### src/rtl/usb_tx_encoder.sv
// usb_tx_encoder: USB full-speed transmit path.
// Takes packet bytes over a valid/ready handshake, prepends SYNC, serializes
// LSB-first with bit stuffing and NRZI, and closes each packet with EOP
// (SE0, SE0, J). Every output is registered.
//
// Handshake: a byte is accepted on a rising clk edge when tx_data_valid and
// tx_data_ready are both high; while valid is high without ready the source
// holds tx_data/tx_last stable. tx_data_ready never depends combinationally
// on tx_data_valid.
//
// Optional feature: define USB_TX_ABORT_EN to add the tx_abort input, which
// ends a packet with seven unstuffed 1 bits followed by EOP.
//
// dbg_state exposes the FSM state for checkers.
module usb_tx_encoder #(
  parameter int CLKS_PER_BIT = 8,
  parameter int STUFF_LIMIT  = 6
) (
  input  logic       clk,
  input  logic       n_rst,
  input  logic       tx_start,
  input  logic [7:0] tx_data,
  input  logic       tx_data_valid,
  input  logic       tx_last,
`ifdef USB_TX_ABORT_EN
  input  logic       tx_abort,
`endif
  output logic       tx_data_ready,
  output logic       d_plus_out,
  output logic       d_minus_out,
  output logic       tx_busy,
  output logic       tx_done,
  output logic       tx_error,
  output logic [2:0] dbg_state
);

  localparam int CNT_W  = (CLKS_PER_BIT > 1) ? $clog2(CLKS_PER_BIT) : 1;
  localparam int ONES_W = $clog2(STUFF_LIMIT + 1);

  typedef enum logic [2:0] {
    S_IDLE    = 3'd0,
    S_SYNC    = 3'd1,
    S_DATA    = 3'd2,
    S_EOP_SE0 = 3'd3,
    S_EOP_J   = 3'd4,
    S_ABORT   = 3'd5
  } state_t;

  state_t              r_state,     w_state_nxt;
  logic [CNT_W-1:0]    r_bit_cnt,   w_bit_cnt_nxt;
  logic [6:0]          r_shift,     w_shift_nxt;
  logic [2:0]          r_bits_left, w_bits_left_nxt;
  logic                r_cur_last,  w_cur_last_nxt;
  logic [ONES_W-1:0]   r_ones,      w_ones_nxt;
  logic                r_eop_cnt,   w_eop_cnt_nxt;
  logic [7:0]          r_hold,      w_hold_nxt;
  logic                r_hold_full, w_hold_full_nxt;
  logic                r_hold_last, w_hold_last_nxt;
  logic                r_last_acc,  w_last_acc_nxt;
  logic                r_dp,        w_dp_nxt;
  logic                r_dm,        w_dm_nxt;
  logic                r_busy,      w_busy_nxt;
  logic                r_done,      w_done_nxt;
  logic                r_error,     w_error_nxt;
  logic                r_ready,     w_ready_nxt;
`ifdef USB_TX_ABORT_EN
  logic [2:0]          r_abort_cnt, w_abort_cnt_nxt;
`endif

  logic w_boundary;
  logic w_accept;
  logic w_emit;
  logic w_emit_bit;

  assign w_boundary = (r_bit_cnt == CNT_W'(CLKS_PER_BIT - 1));
  assign w_accept   = tx_data_valid & r_ready;

  // State and datapath registers; reset parks the lines at idle J.
  always_ff @(posedge clk or negedge n_rst) begin
    if (!n_rst) begin
      r_state     <= S_IDLE;
      r_bit_cnt   <= '0;
      r_shift     <= '0;
      r_bits_left <= '0;
      r_cur_last  <= 1'b0;
      r_ones      <= '0;
      r_eop_cnt   <= 1'b0;
      r_hold      <= '0;
      r_hold_full <= 1'b0;
      r_hold_last <= 1'b0;
      r_last_acc  <= 1'b0;
      r_dp        <= 1'b1;
      r_dm        <= 1'b0;
      r_busy      <= 1'b0;
      r_done      <= 1'b0;
      r_error     <= 1'b0;
      r_ready     <= 1'b1;
`ifdef USB_TX_ABORT_EN
      r_abort_cnt <= '0;
`endif
    end else begin
      r_state     <= w_state_nxt;
      r_bit_cnt   <= w_bit_cnt_nxt;
      r_shift     <= w_shift_nxt;
      r_bits_left <= w_bits_left_nxt;
      r_cur_last  <= w_cur_last_nxt;
      r_ones      <= w_ones_nxt;
      r_eop_cnt   <= w_eop_cnt_nxt;
      r_hold      <= w_hold_nxt;
      r_hold_full <= w_hold_full_nxt;
      r_hold_last <= w_hold_last_nxt;
      r_last_acc  <= w_last_acc_nxt;
      r_dp        <= w_dp_nxt;
      r_dm        <= w_dm_nxt;
      r_busy      <= w_busy_nxt;
      r_done      <= w_done_nxt;
      r_error     <= w_error_nxt;
      r_ready     <= w_ready_nxt;
`ifdef USB_TX_ABORT_EN
      r_abort_cnt <= w_abort_cnt_nxt;
`endif
    end
  end

  // Next-state, bit selection, stuffing, NRZI and handshake logic.
  always_comb begin
    w_state_nxt     = r_state;
    w_bit_cnt_nxt   = '0;
    w_shift_nxt     = r_shift;
    w_bits_left_nxt = r_bits_left;
    w_cur_last_nxt  = r_cur_last;
    w_ones_nxt      = r_ones;
    w_eop_cnt_nxt   = r_eop_cnt;
    w_hold_nxt      = r_hold;
    w_hold_full_nxt = r_hold_full;
    w_hold_last_nxt = r_hold_last;
    w_last_acc_nxt  = r_last_acc;
    w_dp_nxt        = r_dp;
    w_dm_nxt        = r_dm;
    w_busy_nxt      = r_busy;
    w_done_nxt      = 1'b0;
    w_error_nxt     = 1'b0;
    w_emit          = 1'b0;
    w_emit_bit      = 1'b0;
`ifdef USB_TX_ABORT_EN
    w_abort_cnt_nxt = r_abort_cnt;
`endif

    // Bit-time counter runs only while a packet is on the wire.
    if (r_state != S_IDLE) begin
      w_bit_cnt_nxt = w_boundary ? '0 : r_bit_cnt + CNT_W'(1);
    end

    // Byte accepted into the holding register.
    if (w_accept) begin
      w_hold_nxt      = tx_data;
      w_hold_full_nxt = 1'b1;
      w_hold_last_nxt = tx_last;
      w_last_acc_nxt  = r_last_acc | tx_last;
    end

    case (r_state)
      S_IDLE: begin
        if (tx_start) begin
          // SYNC is 0x80 sent LSB-first; bit 0 goes out right away.
          w_state_nxt     = S_SYNC;
          w_busy_nxt      = 1'b1;
          w_shift_nxt     = 7'h40;
          w_bits_left_nxt = 3'd7;
          w_cur_last_nxt  = 1'b0;
          w_ones_nxt      = '0;
          w_emit          = 1'b1;
          w_emit_bit      = 1'b0;
        end
      end
      S_SYNC, S_DATA: begin
        if (w_boundary) begin
          if (r_ones == ONES_W'(STUFF_LIMIT)) begin
            // Stuffed 0; the shift register stalls for this bit time.
            w_emit     = 1'b1;
            w_emit_bit = 1'b0;
          end else if (r_bits_left != 3'd0) begin
            w_emit          = 1'b1;
            w_emit_bit      = r_shift[0];
            w_shift_nxt     = {1'b0, r_shift[6:1]};
            w_bits_left_nxt = r_bits_left - 3'd1;
          end else if (r_cur_last) begin
            w_state_nxt   = S_EOP_SE0;
            w_eop_cnt_nxt = 1'b0;
            w_dp_nxt      = 1'b0;
            w_dm_nxt      = 1'b0;
          end else if (r_hold_full) begin
            w_state_nxt     = S_DATA;
            w_emit          = 1'b1;
            w_emit_bit      = r_hold[0];
            w_shift_nxt     = r_hold[7:1];
            w_bits_left_nxt = 3'd7;
            w_cur_last_nxt  = r_hold_last;
            w_hold_full_nxt = 1'b0;
          end else begin
            // Underflow: nothing to send and no last byte seen.
            w_state_nxt   = S_EOP_SE0;
            w_eop_cnt_nxt = 1'b0;
            w_dp_nxt      = 1'b0;
            w_dm_nxt      = 1'b0;
            w_error_nxt   = 1'b1;
          end
        end
      end
      S_EOP_SE0: begin
        if (w_boundary) begin
          if (!r_eop_cnt) begin
            w_eop_cnt_nxt = 1'b1;
          end else begin
            w_state_nxt = S_EOP_J;
            w_dp_nxt    = 1'b1;
            w_dm_nxt    = 1'b0;
          end
        end
      end
      S_EOP_J: begin
        if (w_boundary) begin
          w_state_nxt    = S_IDLE;
          w_busy_nxt     = 1'b0;
          w_done_nxt     = 1'b1;
          w_last_acc_nxt = 1'b0;
        end
      end
`ifdef USB_TX_ABORT_EN
      S_ABORT: begin
        // Held line (1 bits) with stuffing suppressed, then EOP.
        if (w_boundary) begin
          if (r_abort_cnt != 3'd7) begin
            w_abort_cnt_nxt = r_abort_cnt + 3'd1;
          end else begin
            w_state_nxt   = S_EOP_SE0;
            w_eop_cnt_nxt = 1'b0;
            w_dp_nxt      = 1'b0;
            w_dm_nxt      = 1'b0;
          end
        end
      end
`endif
      default: begin
        w_state_nxt = S_IDLE;
      end
    endcase

    // NRZI: a 0 toggles the line, a 1 holds it; stuffing counter tracks 1s.
    if (w_emit) begin
      if (!w_emit_bit) begin
        w_dp_nxt   = ~r_dp;
        w_dm_nxt   = ~r_dm;
        w_ones_nxt = '0;
      end else begin
        w_ones_nxt = r_ones + ONES_W'(1);
      end
    end

`ifdef USB_TX_ABORT_EN
    // Abort discards queued data; the current bit finishes unless this is
    // already a boundary, in which case the first held bit starts now.
    if (tx_abort && (r_state == S_SYNC || r_state == S_DATA)) begin
      w_state_nxt     = S_ABORT;
      w_hold_full_nxt = 1'b0;
      w_shift_nxt     = '0;
      w_bits_left_nxt = 3'd0;
      w_cur_last_nxt  = 1'b0;
      w_ones_nxt      = '0;
      w_error_nxt     = 1'b1;
      w_dp_nxt        = r_dp;
      w_dm_nxt        = r_dm;
      w_abort_cnt_nxt = w_boundary ? 3'd1 : 3'd0;
    end
`endif

    w_ready_nxt = ~w_hold_full_nxt & ~w_last_acc_nxt &
                  (w_state_nxt != S_EOP_SE0) & (w_state_nxt != S_EOP_J) &
                  (w_state_nxt != S_ABORT);
  end

  assign tx_data_ready = r_ready;
  assign d_plus_out    = r_dp;
  assign d_minus_out   = r_dm;
  assign tx_busy       = r_busy;
  assign tx_done       = r_done;
  assign tx_error      = r_error;
  assign dbg_state     = r_state;

endmodule

### config.mk
export PLATFORM = ihp-sg13g2
export DESIGN_NAME = usb_tx_encoder
export DESIGN_NICKNAME = d
export VERILOG_FILES = /design/src/rtl/usb_tx_encoder.sv
export SDC_FILE = /design/constraint.sdc
export NUM_CORES = 1
export LEC_CHECK = 0
export ABC_AREA = 1
export BUFFER_PORTS_ARGS = -buffer_cell sg13g2_buf_2
export CORE_MARGIN = 24
export CORE_UTILIZATION = 50
export DETAILED_ROUTE_END_ITERATION = 16
export GPL_ROUTABILITY_DRIVEN = 0
export PLACE_DENSITY_LB_ADDON = 0.12
export SETUP_SLACK_MARGIN = 0.4
export SLEW_MARGIN = 15
export SYNTH_ARGS = -nofsm -noshare
export SYNTH_HDL_FRONTEND = slang
export SYNTH_SLANG_ARGS = --single-unit
### constraint.sdc
create_clock -name clk -period 2.42 [get_ports clk]
set_input_delay 0.363 -clock clk [delete_from_list [all_inputs] [get_ports clk]]
set_output_delay 0.363 -clock clk [all_outputs]
set_load 0.01 [all_outputs]
==> flow_metrics.env <==
export IMPL_status="complete, no violations"
export IMPL_post_cts_setup_buffers=0
export IMPL_grt_max_degree=9
export IMPL_layout_min_cycle_time_ns=1.38
export IMPL_grt_pass1_wl_um=8580
export IMPL_core_sq_um=6100
export IMPL_start_util_pct=53.4
export IMPL_wl_metal2_um=2550
export IMPL_synthMuxAreaShare_pct=5.07
export IMPL_metal3_wirelength_um=2520
export IMPL_antenna_found_initial=0
export IMPL_cts_reportedPaths_clkPinSlew_ns=0.04
export IMPL_drv_fanout=0
export IMPL_worst_ep_arrival_time_ns=1.47
export IMPL_power_switching_uw=144
export IMPL_tns_ns=0
export IMPL_globalRouteOverflowTotal=0
export IMPL_reg2regPathDepth=8
export IMPL_dp_hpwl_um=4130
export IMPL_final_setup_worst_slack_ns=1.04
export IMPL_netSwitchingFraction_pct=12.9
export IMPL_comb_power_share_pct=1.4
export IMPL_cts_root_buf="buf_4"
export IMPL_crit_fanout=8
export IMPL_slew_headroom_pct=89.6
export IMPL_wl_um=5270
export IMPL_placement_io_buffers=21
export IMPL_rrSetupSlack_ns=1.04
export IMPL_worstSetupPathType="reg -> reg"
export IMPL_setup_violations=0
export IMPL_hp_class="reg -> reg"
export IMPL_ant_nets=0
export IMPL_htree_levels=3
export IMPL_synth_comb_area_leader="simple AND/OR/NAND/NOR gates"
export IMPL_synth_area_per_cell_sq_um=17.1
export IMPL_leakagePower_uw=0.173
export IMPL_final_util_pct=59.3
export IMPL_grt_pass1_vias=1502
export IMPL_synth_compound_area_share_pct=9.46
export IMPL_r2r_start="dbg_state[1]"
export IMPL_startpoint_type="flip-flop"
export IMPL_yosysSeqAreaShare_pct=57.2
export IMPL_grt_use_total_pct=4.76
export IMPL_drt_pass1_iterations=4
export IMPL_via_per_inst=6.24
export IMPL_preCtsSetupSlack_ns=1.09
export IMPL_intPower_uw=974
export IMPL_io_pins=22
export IMPL_drc_errors=0
export IMPL_clock_fmax_mhz=722
export IMPL_tightest_slew_ns=0.260
export IMPL_synth_distinct_cells=22
export IMPL_pwr_share_clk_pct=24.4
export IMPL_fp_dieArea_sq_um=16600
export IMPL_nets=241
export IMPL_syn_instance_count=190
export IMPL_area_growth_pct=11.0
export IMPL_num_rows=20
export IMPL_cts_buffers=9
export IMPL_power_density_nw_per_um2=309
export IMPL_peakVddDrop_uv=2970
export IMPL_diodes=0
export IMPL_cp_end_kind="flip-flop"
export IMPL_wl_metal4_um=162
export IMPL_nWellTaps=0
export IMPL_fp_dieH_um=129
export IMPL_synth_nets=203
export IMPL_cts_repair_resized=0
export IMPL_drive_gt1_share_pct=23.2
export IMPL_cap_violations=0
export IMPL_die_x_um=129
export IMPL_vias=1422
export IMPL_cts_sinks=38
export IMPL_synth_xor_area_share_pct=0.891
export IMPL_ctsHoldBuffers=0
export IMPL_min_to="tx_error"
export IMPL_clock_latency_ns=0.22
export IMPL_syn_area_sq_um=3260
export IMPL_hold_viol_final=0
export IMPL_min_from="r_hold_full"
export IMPL_power_uw=1120
export IMPL_synth_seq_cells=38
export IMPL_yosys_area_share_simple_pct=21.8
export IMPL_r2r_end="r_shift[4]"
export IMPL_finalCritPeriodShare_pct=57.2
export IMPL_slew_viol_final=0
export IMPL_skew_ns=0.00407
export IMPL_wire_per_inst_um=23.1
export IMPL_crit_required_ns=2.51
export IMPL_seqPwrFrac_pct=74.2
export IMPL_clock_path_buffers=2
export IMPL_cts_tree="done"
export IMPL_top_layer="Metal5"
export IMPL_rsz0062_at_grt="false"
export IMPL_ys_warn_count=1
export IMPL_drt_iter0_drc=100
export IMPL_hold_depth=1
[Yosys cell counts]
cell / instances / area, sq um
dfrbpq_1: 38 / 1860
nand2_1: 24 / 174
nor2_1: 23 / 167
inv_1: 22 / 120
a21oi_1: 14 / 127
nand2_2: 10 / 109
o21ai_1: 10 / 90.7
mux2_1: 8 / 145
nand3_1: 8 / 72.6
a22oi_1: 7 / 75.9
nor2_2: 6 / 65.3
nor3_1: 6 / 54.4
inv_4: 2 / 21.8
nand3b_1: 2 / 25.4
nor3_2: 2 / 32.7
xnor2_1: 2 / 29.0
a21oi_2: 1 / 14.5
buf_2: 1 / 9.07
buf_8: 1 / 23.6
inv_2: 1 / 7.26
mux2_2: 1 / 20.0
nand4_1: 1 / 10.9
[power groups by stage]
stage	registers [uW]	logic (uW)	clock network, uW
2_1_floorplan	839	0.0184	0
3_3_place_gp	839	15.4	0
3_5_place_dp	839	16.2	0
4_1_cts	829	16.1	284
5_1_grt	828	17.3	308
6_report	829	15.7	273
[critical path, stage by stage, from the launching register on]
cell and delay [ns]:
dfrbpq_1 0.26, nor2_2 0.11, nor3_2 0.17, nand3_1 0.17
nand2_2 0.07, buf_1 0.14, buf_1 0.18, nor2_1 0.07
a21oi_1 0.08
[routing by layer]
layer	vias to the layer above	GRT usage, %
Metal4	6	0
Metal5	-	0
Metal1	729	-
Metal2	651	11.3
Metal3	36	8.12
[area by class of cell]
cell class,instances,area [sq um]
Sequential cell,38,1860
Clock buffer,9,131
Clock inverter,2,10.9
Fill cell,322,2480
Multi-Input combinational cell,125,1210
Inverter,25,149
Timing Repair Buffer,29,249
[sequential cells by signal, indices dropped and copies added, names as in the netlist, 3 cells and up]
signal / cells
dbg_state: 3
r_bit_cnt: 3
r_bits_left: 3
r_hold: 8
r_ones: 3
r_shift: 7
[kinds of logic after synthesis]
| family | after synthesis |
|---|---|
| AOI/OAI and AO/OA | 32 |
| xor gates and xnor gates | 2 |
| buffers and inverters | 27 |
| DFF | 38 |
| muxes | 9 |
| and+or+nand+nor | 82 |
[layout by cell type (no fill, tap or decap), types with 6 or more instances in the layout]
cell type  count
a21oi_1       14
a22oi_1        7
buf_1          8
buf_2         21
buf_4          9
dfrbpq_1      38
inv_1         24
mux2_1         8
nand2_1       24
nand2_2       10
nand3_1        8
nor2_1        23
nor2_2         6
nor3_1         6
o21ai_1       10
[per-stage QoR]
step,std cells,cell area [sq um],hold slack [ns]
global route,228,3610,0.292
detailed placement,217,3470,0.274
CTS,228,3610,0.284
finish,228,3610,0.279
global placement,217,3470,0.262
floorplan,190,3260,0.250
[worst max-delay path by stage]
stage	from	to	slack (ns)	cells after the start
2_1_floorplan	dbg_state[0]	r_bits_left[2]	1.40	5
3_3_place_gp	dbg_state[0]	r_shift[1]	1.19	9
3_5_place_dp	dbg_state[1]	r_shift[2]	1.09	8
4_1_cts	dbg_state[1]	r_shift[4]	1.06	8
5_1_grt	dbg_state[1]	r_shift[4]	0.89	8
6_report	dbg_state[1]	r_shift[4]	1.04	8
Power figures use the tool's default switching activity.
